## src/rtl/hilo_mac_unit_pkg.sv

```systemverilog
// hilo_pkg: op codes, FSM encoding and widths shared by the decoder and the HI/LO unit
package hilo_pkg;
  localparam int DATA_W = 32;
  localparam int PROD_W = 64;
  localparam logic [4:0] OP_MUL   = 5'b10010;
  localparam logic [4:0] OP_MULTU = 5'b10011;
  localparam logic [4:0] OP_MADD  = 5'b10100;
  localparam logic [4:0] OP_MSUB  = 5'b10101;
  localparam logic [4:0] OP_MULT  = 5'b10110;
  localparam logic [4:0] OP_MFLO  = 5'b11000;
  localparam logic [4:0] OP_MTHI  = 5'b11001;
  localparam logic [4:0] OP_MTLO  = 5'b11010;
  localparam logic [4:0] OP_MFHI  = 5'b11011;
  typedef enum logic [1:0] {IDLE, RUN, FINISH} state_t;
  function automatic logic is_mul(input logic [4:0] op);
    return op inside {OP_MUL, OP_MULTU, OP_MADD, OP_MSUB, OP_MULT};
  endfunction
  function automatic logic is_move(input logic [4:0] op);
    return op inside {OP_MFLO, OP_MTHI, OP_MTLO, OP_MFHI};
  endfunction
endpackage

```

## src/rtl/hilo_mac_unit_if.sv

```systemverilog
// hilo_mac_unit_if: request/response and HI/LO bundle between the EX stage and the MAC unit
interface hilo_mac_unit_if;
  import hilo_pkg::*;
  logic              Start;
  logic [4:0]        ALUInstruction;
  logic [DATA_W-1:0] A;
  logic [DATA_W-1:0] B;
  logic              Busy;
  logic              Done;
  logic [DATA_W-1:0] Result;
  logic [DATA_W-1:0] HI;
  logic [DATA_W-1:0] LO;
  modport master(output Start, ALUInstruction, A, B, input Busy, Done, Result, HI, LO);
  modport slave(input Start, ALUInstruction, A, B, output Busy, Done, Result, HI, LO);
endinterface

```

## src/rtl/hilo_mac_unit_seq_umult32.sv

```systemverilog
// seq_umult32: unsigned 32x32 shift-add multiplier, one multiplier bit per cycle LSB first
module seq_umult32
  import hilo_pkg::*;
(
  input  logic              Clk,
  input  logic              Reset,
  input  logic              Load,
  input  logic [DATA_W-1:0] A,
  input  logic [DATA_W-1:0] B,
  output logic              Valid,
  output logic [PROD_W-1:0] Prod
);
  logic [DATA_W-1:0] mcand;
  logic [DATA_W-1:0] mplier;
  logic [5:0]        cnt;
  logic              run;
  // Valid flags the final iteration so the parent leaves RUN on the same edge it completes
  assign Valid = run && cnt == 6'd31;
  always_ff @(posedge Clk or posedge Reset)
    if (Reset) begin
      mcand  <= '0;
      mplier <= '0;
      cnt    <= '0;
      run    <= 1'b0;
      Prod   <= '0;
    end else if (Load) begin
      mcand  <= A;
      mplier <= B;
      cnt    <= '0;
      run    <= 1'b1;
      Prod   <= '0;
    end else if (run) begin
      Prod <= Prod + (mplier[cnt[4:0]] ? {{DATA_W{1'b0}}, mcand} << cnt[4:0] : '0);
      cnt  <= cnt + 6'd1;
      run  <= !Valid;
    end
endmodule

```

## src/rtl/hilo_mac_unit.sv

```systemverilog
// hilo_mac_unit: iterative multiply/accumulate unit owning the HI/LO register pair
module hilo_mac_unit
  import hilo_pkg::*;
(
  input logic            Clk,
  input logic            Reset,
  hilo_mac_unit_if.slave bus
);
  state_t            state, state_nx;
  logic [4:0]        op;
  logic              sign, load, move, signed_op, valid;
  logic [DATA_W-1:0] mag_a, mag_b;
  logic [PROD_W-1:0] prod, p, hilo;
  seq_umult32 u_mult (
    .Clk(Clk), .Reset(Reset), .Load(load), .A(mag_a), .B(mag_b), .Valid(valid), .Prod(prod)
  );
  always_ff @(posedge Clk or posedge Reset)
    if (Reset) state <= IDLE;
    else state <= state_nx;
  always_comb
    state_nx = state == IDLE ? (load ? RUN : IDLE) : state == RUN ? (valid ? FINISH : RUN) : IDLE;
  always_comb begin
    bus.Busy = state != IDLE;
    load     = state == IDLE && bus.Start && is_mul(bus.ALUInstruction);
    move     = state == IDLE && bus.Start && is_move(bus.ALUInstruction);
  end
  // The multiplier only sees magnitudes; the sign is reapplied once the product is complete
  always_comb begin
    signed_op = bus.ALUInstruction != OP_MULTU;
    mag_a     = signed_op && bus.A[DATA_W-1] ? -bus.A : bus.A;
    mag_b     = signed_op && bus.B[DATA_W-1] ? -bus.B : bus.B;
    p         = sign ? -prod : prod;
    hilo      = {bus.HI, bus.LO};
  end
  always_ff @(posedge Clk or posedge Reset)
    if (Reset) begin
      op         <= '0;
      sign       <= 1'b0;
      bus.Done   <= 1'b0;
      bus.Result <= '0;
      bus.HI     <= '0;
      bus.LO     <= '0;
    end else begin
      bus.Done <= move || state == FINISH;
      if (load) begin
        op   <= bus.ALUInstruction;
        sign <= signed_op && (bus.A[DATA_W-1] ^ bus.B[DATA_W-1]);
      end
      if (move && bus.ALUInstruction == OP_MTHI) bus.HI <= bus.A;
      if (move && bus.ALUInstruction == OP_MTLO) bus.LO <= bus.A;
      if (move && bus.ALUInstruction == OP_MFHI) bus.Result <= bus.HI;
      if (move && bus.ALUInstruction == OP_MFLO) bus.Result <= bus.LO;
      if (state == FINISH && op == OP_MUL) bus.Result <= p[DATA_W-1:0];
      if (state == FINISH && op != OP_MUL)
        {bus.HI, bus.LO} <= op == OP_MADD ? hilo + p : op == OP_MSUB ? hilo - p : p;
    end
endmodule

```

## src/flat_wrapper.sv

```systemverilog
// flat-port wrapper written by rule: the top's interface ports become plain ports
module hilo_mac_unit_flat import hilo_pkg::*;
  (Clk, Reset, bus_Start, bus_ALUInstruction, bus_A, bus_B, bus_Busy, bus_Done, bus_Result, bus_HI, bus_LO);
  hilo_mac_unit_if bus_i ();
  input logic Clk;
  input logic Reset;
  input wire logic [$bits(bus_i.Start)-1:0] bus_Start;
  input wire logic [$bits(bus_i.ALUInstruction)-1:0] bus_ALUInstruction;
  input wire logic [$bits(bus_i.A)-1:0] bus_A;
  input wire logic [$bits(bus_i.B)-1:0] bus_B;
  output wire logic [$bits(bus_i.Busy)-1:0] bus_Busy;
  output wire logic [$bits(bus_i.Done)-1:0] bus_Done;
  output wire logic [$bits(bus_i.Result)-1:0] bus_Result;
  output wire logic [$bits(bus_i.HI)-1:0] bus_HI;
  output wire logic [$bits(bus_i.LO)-1:0] bus_LO;
  assign bus_i.Start = bus_Start;
  assign bus_i.ALUInstruction = bus_ALUInstruction;
  assign bus_i.A = bus_A;
  assign bus_i.B = bus_B;
  assign bus_Busy = bus_i.Busy;
  assign bus_Done = bus_i.Done;
  assign bus_Result = bus_i.Result;
  assign bus_HI = bus_i.HI;
  assign bus_LO = bus_i.LO;
  hilo_mac_unit u_core (.Clk(Clk), .Reset(Reset), .bus(bus_i));
endmodule
```

## config.mk

```make
export PLATFORM = ihp-sg13g2
export DESIGN_NAME = hilo_mac_unit_flat
export DESIGN_NICKNAME = d
export VERILOG_FILES = /design/src/rtl/hilo_mac_unit_pkg.sv /design/src/rtl/hilo_mac_unit_if.sv /design/src/rtl/hilo_mac_unit_seq_umult32.sv /design/src/rtl/hilo_mac_unit.sv /design/src/flat_wrapper.sv
export SDC_FILE = /design/constraint.sdc
export NUM_CORES = 1
export LEC_CHECK = 0
export ABC_AREA = 0
export BUFFER_PORTS_ARGS = -buffer_cell sg13g2_buf_2
export CAP_MARGIN = 20
export CORE_UTILIZATION = 52
export DETAILED_ROUTE_END_ITERATION = 8
export HOLD_SLACK_MARGIN = 0.06
export PLACE_DENSITY = 0.82
export SLEW_MARGIN = 15
export SYNTH_ARGS = -nofsm -noshare
export SYNTH_HDL_FRONTEND = slang
export SYNTH_SLANG_ARGS = --single-unit
```

## constraint.sdc

```tcl
create_clock -name Clk -period 5.07 [get_ports Clk]
set_input_delay 1.014 -clock Clk [delete_from_list [all_inputs] [get_ports Clk]]
set_output_delay 1.014 -clock Clk [all_outputs]
set_load 0.02 [all_outputs]
```

Word level (Yosys, flattened, before mapping)
Index checks and enable logic that the tools add are counted.
Widths: inputs -> output; s select.
{"block": "word_totals", "mem_count": 0, "reg_bits": 240, "ramBits": 0, "out_inout_bits": 98, "latch_bits": 0, "input_bits": 72, "mem_bits_ro": 0, "wordCells": 87}
{"block": "classes", "n_mul": 0, "div_mod_pow": 0, "n_eq_ne": 17, "bitwise_logic": 1, "shifts": 1, "n_reduce_logical": 23, "muxes": 25, "n_addsub": 7, "magnitude_cmp": 1}
{"operator": "$mux 64", "n": 6}
{"operator": "$mux 32", "n": 9}
{"operator": "$add 64x64->64", "n": 2}
{"operator": "$neg 32->32", "n": 2}
{"operator": "$neg 64->64", "n": 1}
{"operator": "$shl 32x5->64", "n": 1}
{"operator": "$sub 64x64->64", "n": 1}
{"operator": "$eq 5x5->1 const B", "n": 12}
{"operator": "$logic_and 1x1->1", "n": 13}
{"operator": "$mux 6", "n": 2}
{"operator": "$ne 5x5->1 const B", "n": 2}
{"operator": "$reduce_bool 2->1", "n": 4}
{"operator": "$add 6x1->6 const B", "n": 1}
{"operator": "$eq 6x5->1 const B", "n": 1}
{"operator": "$lt 5x6->1 const B", "n": 1}
{"operator": "$mux 2", "n": 3}
{"operator": "$bmux 1 s5", "n": 1}
{"operator": "$reduce_bool 5->1", "n": 1}
{"operator": "$mux 1", "n": 4}
{"operator": "$reduce_bool 4->1", "n": 1}
{"operator": "$reduce_bool 3->1", "n": 1}
{"operator": "$eq 2x1->1 const B", "n": 1}
{"operator": "$eq 2x2->1 const B", "n": 1}
{"operator": "$logic_not 2->1", "n": 1}
{"operator": "3 further kinds", "n": 3}

Logic depth before layout (Yosys ltp)
Gate-level depths: netlist of the first run.
{"block": "logic_depth", "ltp_word": 7, "mapped_depth": 40, "mapped_depth_nobuf": 28}

By module
A second synthesis of the first run with hierarchy kept.
{"block": "unflattened", "cells_unflattened": 4705, "hier_area_um2": 57401.1}
{"module": "hilo_mac_unit", "area_each_um2": 32335.3, "n_inst": 1, "cells_each": 2874, "seq_area_each_um2": 5143.8}
{"module": "seq_umult32", "area_each_um2": 25065.8, "n_inst": 1, "cells_each": 1831, "seq_area_each_um2": 6613.5}

Worst setup path after synthesis of the first run
Ideal clock, no wire load.
{"block": "synth_timing", "kind": "flip-flop to flip-flop", "start": "register u_core.u_mult.Prod[6]", "end": "register, netlist name u_core.bus.HI[31]", "path_buffers": 8, "setup_time_ps": 139, "path_slack_ps": 669, "synth_period_minus_slack_ps": 4401, "arrival_ps": 4262, "stages_incl_launch_ff": 37, "required_time_ps": 4931, "path_cell_list": "dfrbpq_1 -> buf_16 -> nor4_2 -> nand4_1 -> buf_4 -> nor3_2 -> buf_8 -> nand4_1 -> buf_1 -> nor4_2 -> buf_4 -> nand4_1 -> buf_2 -> or4_1 -> buf_2 -> nor4_2 -> buf_4 -> nand2_1 -> or2_1 -> o21ai_1 -> xor2_1 -> and2_1 -> o21ai_1 -> nor2_1 -> o21ai_1 -> a22oi_1 -> or3_1 -> o21ai_1 -> a21oi_2 -> a21oi_2 -> nand2_2 -> a221oi_1 -> or2_1 -> nor3_2 -> nor4_1 -> mux4_1 -> a221oi_1"}
{"block": "synth_between", "elab_chain_cells": 6, "word_cells_on_any_way": 7, "classes_between": "add/sub (3); mux (4)"}
{"element": "from (decl)", "line": "hilo_mac_unit_seq_umult32.sv:11", "source": "output logic [PROD_W-1:0] Prod"}
{"element": "from (signal assigned)", "line": "hilo_mac_unit_seq_umult32.sv:33", "source": "Prod <= Prod + (mplier[cnt[4:0]] ? {{DATA_W{1'b0}}, mcand} << cnt[4:0] : '0);"}
{"element": "$neg 64->64", "line": "hilo_mac_unit.sv:32", "source": "p = sign ? -prod : prod;"}
{"element": "$mux 64 *", "line": "hilo_mac_unit.sv:32"}
{"element": "$sub 64x64->64", "line": "hilo_mac_unit.sv:55", "source": "{bus.HI, bus.LO} <= op == OP_MADD ? hilo + p : op == OP_MSUB ? hilo - p : p;"}
{"element": "$mux 64", "line": "hilo_mac_unit.sv:55"}
{"element": "$mux 64 *", "line": "hilo_mac_unit.sv:55"}
{"element": "$mux 32 *", "line": "hilo_mac_unit.sv:54", "source": "if (state == FINISH && op != OP_MUL)"}
Mark *: on every way between the ends. The rest lies on a longest branch, timed or not.
A chain may end at the register's enable or synchronous reset.

Worst setup path in the final report of the first run
{"block": "layout_timing", "start": "register u_core.u_mult.cnt[0]", "end": "register u_core.u_mult.Prod[62]"}
{"block": "layout_between", "elab_chain_cells": 6, "word_cells_on_any_way": 7, "classes_between": "add/sub (1); shift (1); mux (5)"}
{"element": "from (decl)", "line": "hilo_mac_unit_seq_umult32.sv:15", "source": "logic [5:0] cnt;"}
{"element": "from (signal assigned)", "line": "hilo_mac_unit_seq_umult32.sv:34", "source": "cnt <= cnt + 6'd1;"}
{"element": "$bmux 1 s5", "line": "hilo_mac_unit_seq_umult32.sv:33"}
{"element": "$mux 1 (implied by the code)", "line": "hilo_mac_unit_seq_umult32.sv:33"}
{"element": "$mux 64 *", "line": "hilo_mac_unit_seq_umult32.sv:33"}
{"element": "$add 64x64->64 *", "line": "hilo_mac_unit_seq_umult32.sv:33"}
{"element": "$mux 64 *", "line": "hilo_mac_unit_seq_umult32.sv:32", "source": "end else if (run) begin"}
{"element": "$mux 64 *", "line": "hilo_mac_unit_seq_umult32.sv:26", "source": "end else if (Load) begin"}
Mark *: on every way between the ends. The rest lies on a longest branch, timed or not. The select of a mux whose other input is x is not followed.

==> results of run 1 <==
==> power breakdown <==
group | switching (mW) | internal (mW)
sequential | 0.384 | 3.13
combinational | 4.38 | 3.02
clock | 0.631 | 1.18
==> cell usage in the layout (no fill, tap or decap), types with 62 or more instances in the layout <==
cell        n
a221oi_1   82
buf_2     218
inv_1     143
a21oi_1   251
nor2b_1    71
xor2_1    112
nand2b_1   99
mux2_1    127
and2_1     70
o21ai_1   492
buf_1     467
mux4_1     63
nor3_1    104
or2_1      62
nor2_1    435
dfrbpq_1  234
xnor2_1   313
nand2_1   517
nand3_1   110
a22oi_1   110
==> sequential cells by signal, indices dropped and copies added (netlist names) <==
register	count
u_core.sign	1
u_core.u_mult.Prod	64
u_core.bus.LO	32
u_core.state	2
u_core.u_mult.mplier	32
u_core.bus.HI	32
u_core.bus.Result	32
u_core.u_mult.mcand	32
u_core.u_mult.cnt	6
u_core.bus.Done	1
u_core.u_mult.run	1
u_core.op	5
==> layer usage <==
layer	GRT usage (%)	wire (um)	up-vias
Metal1	-	-	15109
Metal2	28.8	57300	14345
Metal5	0.453	2030	-
Metal4	1.40	12600	121
Metal3	25.0	69300	1798
==> layout make-up <==
class | count | area, um2 | share of cell area [%]
clock buffer | 41 | 1860 | 3.33
inverter | 149 | 822 | 1.47
multi-input combinational | 3339 | 35800 | 64.1
sequential | 240 | 11800 | 21.1
timing repair buffer | 699 | 5590 | 10.0
==> synthesized netlist by cell type, types with 31 or more instances <==
library cell / number / area share, %
nand2_1: 519 / 7.0
o21ai_1: 492 / 8.3
nor2_1: 436 / 5.9
buf_1: 435 / 5.9
xnor2_1: 313 / 8.5
a21oi_1: 258 / 4.4
dfrbpq_1: 240 / 22
inv_1: 144 / 1.5
mux2_1: 129 / 4.4
buf_2: 112 / 1.9
xor2_1: 112 / 3.0
a22oi_1: 110 / 2.2
nand3_1: 110 / 1.9
nor3_1: 106 / 1.8
nand2b_1: 99 / 1.7
a221oi_1: 82 / 2.2
and2_1: 73 / 1.2
nor2b_1: 72 / 1.2
mux4_1: 63 / 4.5
or2_1: 63 / 1.1
a21o_1: 61 / 1.4
buf_4: 56 / 1.5
nand4_1: 49 / 0.99
nor4_1: 36 / 0.73
nand3b_1: 32 / 0.76
or3_1: 32 / 0.76
and3_1: 31 / 0.73
==> critical path, delay by kind of cell (launching register included) <==
| family | cells | cell delay, ps |
|---|---|---|
| buffers and inverters | 6 | 730 |
| multiplexers | 4 | 850 |
| AO/OA/AOI/OAI | 12 | 1520 |
| flip-flops | 1 | 250 |
| AND/OR/NAND/NOR | 10 | 1230 |
| XOR/XNOR | 2 | 220 |
==> final timing paths <==
kind	start	end	slack, ps	cells after the start
worst min register to register	u_core.op[3]	u_core.op[3]	270	1
min in group asynchronous	Reset	u_core.bus.HI[28]	1130	2
worst max-delay path	u_core.u_mult.cnt[0]	u_core.u_mult.Prod[62]	140	34
worst min-delay path	u_core.op[3]	u_core.op[3]	270	1
max in group asynchronous	Reset	u_core.bus.LO[17]	2920	6
worst max register to register	u_core.u_mult.cnt[0]	u_core.u_mult.Prod[62]	140	34
==> repair_timing <==
action | in CTS | in global routing
setup buffers | 5 | 85
cloned | 0 | 0
endpoints found under the setup margin | 2 | 26
hold endpoints to repair | 0 | 0
gates resized for setup | 1 | 62
hold buffers | 0 | 0
pin swaps | 3 | 86
==> per-stage QoR <==
stage	setup TNS [ps]	power, mW	hold WS [ps]	instances
2_1_floorplan	0	9.24	252	4351
3_3_place_gp	0	10.3	263	4337
3_5_place_dp	0	10.4	263	4337
4_1_cts	0	12.3	271	4383
5_1_grt	-480	13.3	289	4468
6_report	0	12.7	269	4468
==> cell families (layout without fill, tap and decap cells) <==
kind of cell / count (synthesis) / after routing
simple gates: 1708 / 1708
compound gates: 1012 / 1012
flops: 240 / 240
mux: 194 / 194
buf+inv: 772 / 889
xor+xnor: 425 / 425
==> flow_summary.ini, run 1 <==
[sta]
worst_pin_slew_ps = 747
finalCritPeriodShare_pct = 97.3
relSlewSlack_pct = 70.2
max_freq_mhz = 203
hold_viol_final = 0
min_period_ps = 4930
setup_viol = 0
drv_fanout = 0
layout_setup_ws_ps = 137
rsz0062_at_grt = true
clock_skew_ps = 11.7
slew_violations = 0

[route]
via_per_inst = 7.02
ant_nets = 0
drt-pass1-iter-count = 5
dr_total_vias = 31373
dr.first_iter.drc_count = 2733
routedWlPerCell_um = 31.6
drc = 0
routed_wl_mm = 141

[placement]
placed_cell_area_um2 = 53000
post-place-ws_ps = 2.20
dp_hpwl_mm = 115
place_congestion = 0.621
portBuffers = 169

[clock_network]
cts_num_sinks = 240
clock-root-buffer = buf_16
clk_latency_ps = 270
cts_max_level = 3
cts_tree = done
cts.path.max_buffers = 3
cts_buffers = 39
clk_pin_slew_ps = 30

[floorplan]
initial_core_util_pct = 52.7
dieArea_um2 = 127000
pin_count = 170
core_area_um2 = 102000
num_rows = 84
die_w_um = 356
die_h_um = 356
taps = 0

[power_and_ir_drop]
vdd_drop_max_v = 0.00634
power_density_nw_per_um2 = 228
power.leakage_nw = 3180

[setup_path]
path_class = register to register
critPathMaxStageDelay_ps = 310
path_max_fanout = 8
startpoint_type = register
required_ps = 5220
endpoint_kind = register
crit_path_frequent_cell = a221oi_1
cp.arrival_ps = 5080
crit_slowest_cell = mux4_1

[run_status]
outcome = completed

[logic_synthesis]
synth_flop_cell = dfrbpq_1
yosysSeqAreaShare_pct = 21.9
synth_area_per_cell_um2 = 12.3
synth_cells = 4351
synthMuxAreaShare_pct = 8.90
netlist_area_um2 = 53700
synth_nets = 4423
synth_warnings = 1
yosys.area_share.xor_xnor_pct = 11.5
synth_comb_area_leader = simple AND/OR/NAND/NOR gates
ys_types = 39
ys_ff_latch = 240
synth-simple-area-share_pct = 27.2
synth_compound_area_share_pct = 18.8

[global_routing]
grt_first_pass_wirelength_mm = 206
grt-ovfl-total = 0
grt_usage_pct = 13.8
grt_pass1_vias = 28979
antenna_found_initial = 0
grt_max_degree = 9

[finish]
fin_util_pct = 54.8
area_growth_pct = 3.98
insertedDiodeCount = 0
fin_nets = 4540
drive_gt1_share_pct = 7.72
nFillCells = 5769
postLayoutCellArea_um2 = 55800

[min_path]
hold_path_class = register to register

[flow_run]
maxCapViolCount = 0
No activity file was read; power rests on OpenSTA's default activity.
==> run 2: changes to the inputs <==
CORE_MARGIN = 24   (was not set)
CTS_BUF_LIST = sg13g2_buf_16   (was not set)
CTS_CLUSTER_DIAMETER = 60   (was not set)
==> flow_summary.ini, run 2 (synthesized netlist as in run 1, its figures left out) <==
[setup_path]
crit_slowest_cell = and4_2
path_max_fanout = 8
required_ps = 5210
path_class = register to register
cp.arrival_ps = 5050
crit_path_frequent_cell = a221oi_1
startpoint_type = register
critPathMaxStageDelay_ps = 270
critPathBufInv = 4
crit_family = compound AO/OA/AOI/OAI gates
endpoint_kind = register

[sta]
setup_viol = 0
max_freq_mhz = 204
slew_violations = 0
layout_setup_ws_ps = 159
fin_setup_tns_ps = 0
hold_viol_final = 0
min_period_ps = 4910
drv_fanout = 0
finalCritPeriodShare_pct = 96.9
worst_pin_slew_ps = 606
relSlewSlack_pct = 75.8
clock_skew_ps = 10.2

[clock_network]
clk_latency_ps = 280
clk_pin_slew_ps = 20
cts.path.max_buffers = 3
cts_num_sinks = 240
cts_max_level = 3
cts_buffers = 48
cts_tree = done
clock-root-buffer = buf_16

[global_routing]
grt_first_pass_wirelength_mm = 209
antenna_found_initial = 0
grt_pass1_vias = 28825
grt_usage_pct = 13.1
grt-ovfl-total = 0
grt_max_degree = 9

[finish]
largest_reg_flops = 64
postLayoutCellArea_um2 = 57000
drive_gt1_share_pct = 8.34
area_growth_pct = 6.12
mostFrequentLayoutCell = nand2_1
insertedDiodeCount = 0
fin_nets = 4584
final_cell_mix = 516 x nand2_1, 495 x buf_1, 492 x o21ai_1
regMostFlops = u_core.u_mult.Prod

[floorplan]
taps = 0
dieArea_um2 = 136000
num_rows = 84
die_h_um = 369
core_area_um2 = 102000
die_w_um = 369
pin_count = 170
initial_core_util_pct = 52.7

[route]
drc = 0
dr_total_vias = 31979
drt-pass1-iter-count = 5
dr.first_iter.drc_count = 2519
via_per_inst = 7.06
ant_nets = 0
routedWlPerCell_um = 32.0
routed_wl_mm = 145

[power_and_ir_drop]
power.leakage_nw = 3140
p_sw_mw = 5.55
power_density_nw_per_um2 = 235
swShare_pct = 41.5
clock_power_share_pct = 17.4
comb_power_share_pct = 56.4
p_int_mw = 7.83
seqPwrFrac_pct = 26.2
vdd_drop_max_v = 0.00742

[placement]
placed_cell_area_um2 = 53100
portBuffers = 169
post-place-ws_ps = -80.9
dp_hpwl_mm = 117
place_congestion = 0.595

[min_path]
hold_path_class = register to register

[run_status]
outcome = completed

[flow_run]
maxCapViolCount = 0
==> run 2: metrics by stage <==
| step | power (mW) | hold slack, ps | instances | util (%) |
|---|---|---|---|---|
| 2_1_floorplan | 9.24 | 252 | 4351 | - |
| 3_3_place_gp | 10.3 | 262 | 4338 | 52.1 |
| 3_5_place_dp | 10.5 | 268 | 4338 | 52.1 |
| 4_1_cts | 12.9 | 277 | 4417 | 54.7 |
| 5_1_grt | 14.0 | 289 | 4532 | 55.9 |
| 6_report | 13.4 | 271 | 4532 | 55.9 |
==> run 2: repair_timing <==
item | 4_1_cts | 5_1_grt
setup endpoints to repair | 3 | 23
setup buffers | 9 | 115
pin swaps | 8 | 75
gates resized for setup | 2 | 62
hold buffers | 0 | 0
==> run 2: worst paths after layout <==
kind	from	endpoint	slack [ps]	depth (start not counted)
max	u_core.u_mult.Prod[7]	u_core.bus.HI[31]	160	32
min	u_core.op[3]	u_core.op[3]	270	1
max reg2reg	u_core.u_mult.Prod[7]	u_core.bus.HI[31]	160	32
min reg2reg	u_core.op[3]	u_core.op[3]	270	1
max in group asynchronous	Reset	u_core.bus.LO[29]	2870	6
min in group asynchronous	Reset	u_core.u_mult.Prod[57]	1070	2
==> run 2: worst reg2reg max path: cells and delay by family (launching register included) <==
kind / cells / stage delay [ps]
AO/OA/AOI/OAI: 15 / 1960
buffers and inverters: 4 / 470
multiplexers: 1 / 270
flip-flops: 1 / 240
AND/OR/NAND/NOR: 12 / 1840
==> run 2: routing by layer <==
metal / vias to the layer above / GRT usage [%] / wire length, um
Metal4: 88 / 1.50 / 14700
Metal3: 1977 / 22.6 / 68100
Metal1: 15198 / - / -
Metal5: - / 0 / 845
Metal2: 14716 / 28.8 / 61300
==> run 2: power groups by stage <==
| stage | clock network, mW | registers (mW) | logic (mW) |
|---|---|---|---|
| after CTS | 2.32 | 3.49 | 7.05 |
| final | 2.33 | 3.50 | 7.55 |
| after global placement | 0 | 3.49 | 6.84 |
| after detailed placement | 0 | 3.50 | 6.99 |
| after global routing | 2.39 | 3.54 | 8.07 |
| after floorplan | 0 | 3.27 | 5.97 |
==> run 2: area by class of cell <==
class | count | area (um2)
Inverter | 149 | 822
Timing Repair Buffer | 734 | 5960
Clock buffer | 55 | 2490
Clock inverter | 15 | 132
Sequential cell | 240 | 11800
Multi-Input combinational cell | 3339 | 35800
Fill cell | 5692 | 45000
==> run 3: changes to the inputs <==
--- a/constraint.sdc
+++ b/constraint.sdc
@@ -3,2 +3,2 @@
 set_output_delay 1.014 -clock Clk [all_outputs]
-set_load 0.02 [all_outputs]
+set_load 0.005 [all_outputs]
==> flow_summary.ini, run 3 (synthesized netlist as in run 1, its figures left out) <==
[setup_path]
path_class = register to register
crit_slowest_cell = mux4_1
startpoint_type = register
required_ps = 5230
cp.arrival_ps = 5060
critPathMaxStageDelay_ps = 310
path_max_fanout = 8
endpoint_kind = register
crit_path_frequent_cell = a221oi_1

[sta]
worst_pin_slew_ps = 606
setup_viol = 0
relSlewSlack_pct = 75.8
fin_setup_tns_ps = 0
drv_fanout = 0
hold_viol_final = 0
clock_skew_ps = 7.23
finalCritPeriodShare_pct = 96.7
min_period_ps = 4900
layout_setup_ws_ps = 166
slew_violations = 0
max_freq_mhz = 204
rsz0062_at_grt = true

[power_and_ir_drop]
seqPwrFrac_pct = 26.5
clock_power_share_pct = 16.3
vdd_drop_max_v = 0.00713
swShare_pct = 41.4
p_sw_mw = 5.48
power_density_nw_per_um2 = 232
power.leakage_nw = 3130
comb_power_share_pct = 57.2
p_int_mw = 7.76

[global_routing]
grt-ovfl-total = 0
grt_usage_pct = 13.0
antenna_found_initial = 0
grt_pass1_vias = 28935
grt_max_degree = 9
grt_first_pass_wirelength_mm = 208

[route]
routed_wl_mm = 144
drc = 0
dr_total_vias = 31962
dr.first_iter.drc_count = 2874
via_per_inst = 7.03
ant_nets = 0
drt-pass1-iter-count = 5
routedWlPerCell_um = 31.7

[floorplan]
taps = 0
die_h_um = 369
core_area_um2 = 102000
dieArea_um2 = 136000
pin_count = 170
die_w_um = 369
initial_core_util_pct = 52.7
num_rows = 84

[finish]
fin_nets = 4599
postLayoutCellArea_um2 = 57000
mostFrequentLayoutCell = nand2_1
fin_cells = 4544
regMostFlops = u_core.u_mult.Prod
fin_util_pct = 55.9
insertedDiodeCount = 0
largest_reg_flops = 64
final_cell_mix = 517 x nand2_1, 508 x buf_1, 492 x o21ai_1
nFillCells = 5714
drive_gt1_share_pct = 8.41
area_growth_pct = 6.13

[min_path]
hold_path_class = register to register

[clock_network]
cts_num_sinks = 240
cts_buffers = 44
cts.path.max_buffers = 3
cts_tree = done
clk_pin_slew_ps = 20
clock-root-buffer = buf_16
cts_max_level = 3
ctsHoldBuffers = 0
clk_latency_ps = 280

[placement]
portBuffers = 169
placed_cells = 4342
dp_hpwl_mm = 116
place_congestion = 0.601
post-place-ws_ps = -75.7
placed_cell_area_um2 = 53100

[flow_run]
maxCapViolCount = 0

[run_status]
outcome = completed
[run 3: cell count changes in the layout (fill, tap and decap cells not counted), sizes merged]
cell,before,now
buf,789,804
inv,164,161
[run 3: path summary, 6_finish.rpt]
kind	endpoint	start	slack [ps]	cells past startpoint
worst max-delay path	u_core.u_mult.Prod[62]	u_core.u_mult.cnt[0]	170	34
worst min-delay path	u_core.op[3]	u_core.op[3]	270	1
worst max register to register	u_core.u_mult.Prod[62]	u_core.u_mult.cnt[0]	170	34
worst min register to register	u_core.op[3]	u_core.op[3]	270	1
max in group asynchronous	u_core.u_mult.Prod[4]	Reset	2890	7
min in group asynchronous	u_core.u_mult.Prod[58]	Reset	1050	2
[run 3: timing repair]
item	4_1_cts	5_1_grt
gates resized for setup	0	72
pin swaps	4	89
endpoints found under the setup margin	4	26
gates cloned	0	0
setup buffers	5	134
[run 3: worst max-delay path, delay by kind of cell, from the launching register on]
kind                      cells  cell delay [ps]
DFF                           1              230
and+or+nand+nor               9             1040
AOI/OAI and AO/OA            15             1940
xor gates and xnor gates      1              110
buffers and inverters         6              760
muxes                         3              700
[run 3: metal layers]
layer   GRT usage (%)  up-vias  part of all wire (%)  routed length (um)
Metal1              -    15242                     -                   -
Metal2           28.8    14577                    42               60700
Metal3           22.6     2054                    47               67400
Metal4           1.23       89                    10               15000
Metal5         0.0597        -                  0.75                1080
[run 3: power by group through the flow]
stage	Sequential, mW	Combinational, mW	Clock (mW)
after global placement	3.48	6.79	0
after detailed placement	3.50	6.95	0
after floorplan	3.23	5.97	0
after CTS	3.48	7.00	2.14
final	3.50	7.57	2.16
after global routing	3.54	8.11	2.22
[run 3: area by class of cell]
| class | instances | area, um2 | area share, % |
|---|---|---|---|
| Inverter | 149 | 822 | 1.44 |
| Clock buffer | 51 | 2310 | 4.06 |
| Timing Repair Buffer | 753 | 6170 | 10.8 |
| Clock inverter | 12 | 98.0 | 0.172 |
| Sequential cell | 240 | 11800 | 20.6 |
| Multi-Input combinational cell | 3339 | 35800 | 62.9 |
[run 3: stage by stage]
stage	hold WS, ps	power (mW)
2_1_floorplan	252	9.19
6_report	266	13.2
3_5_place_dp	264	10.4
5_1_grt	285	13.9
3_3_place_gp	265	10.3
4_1_cts	271	12.6
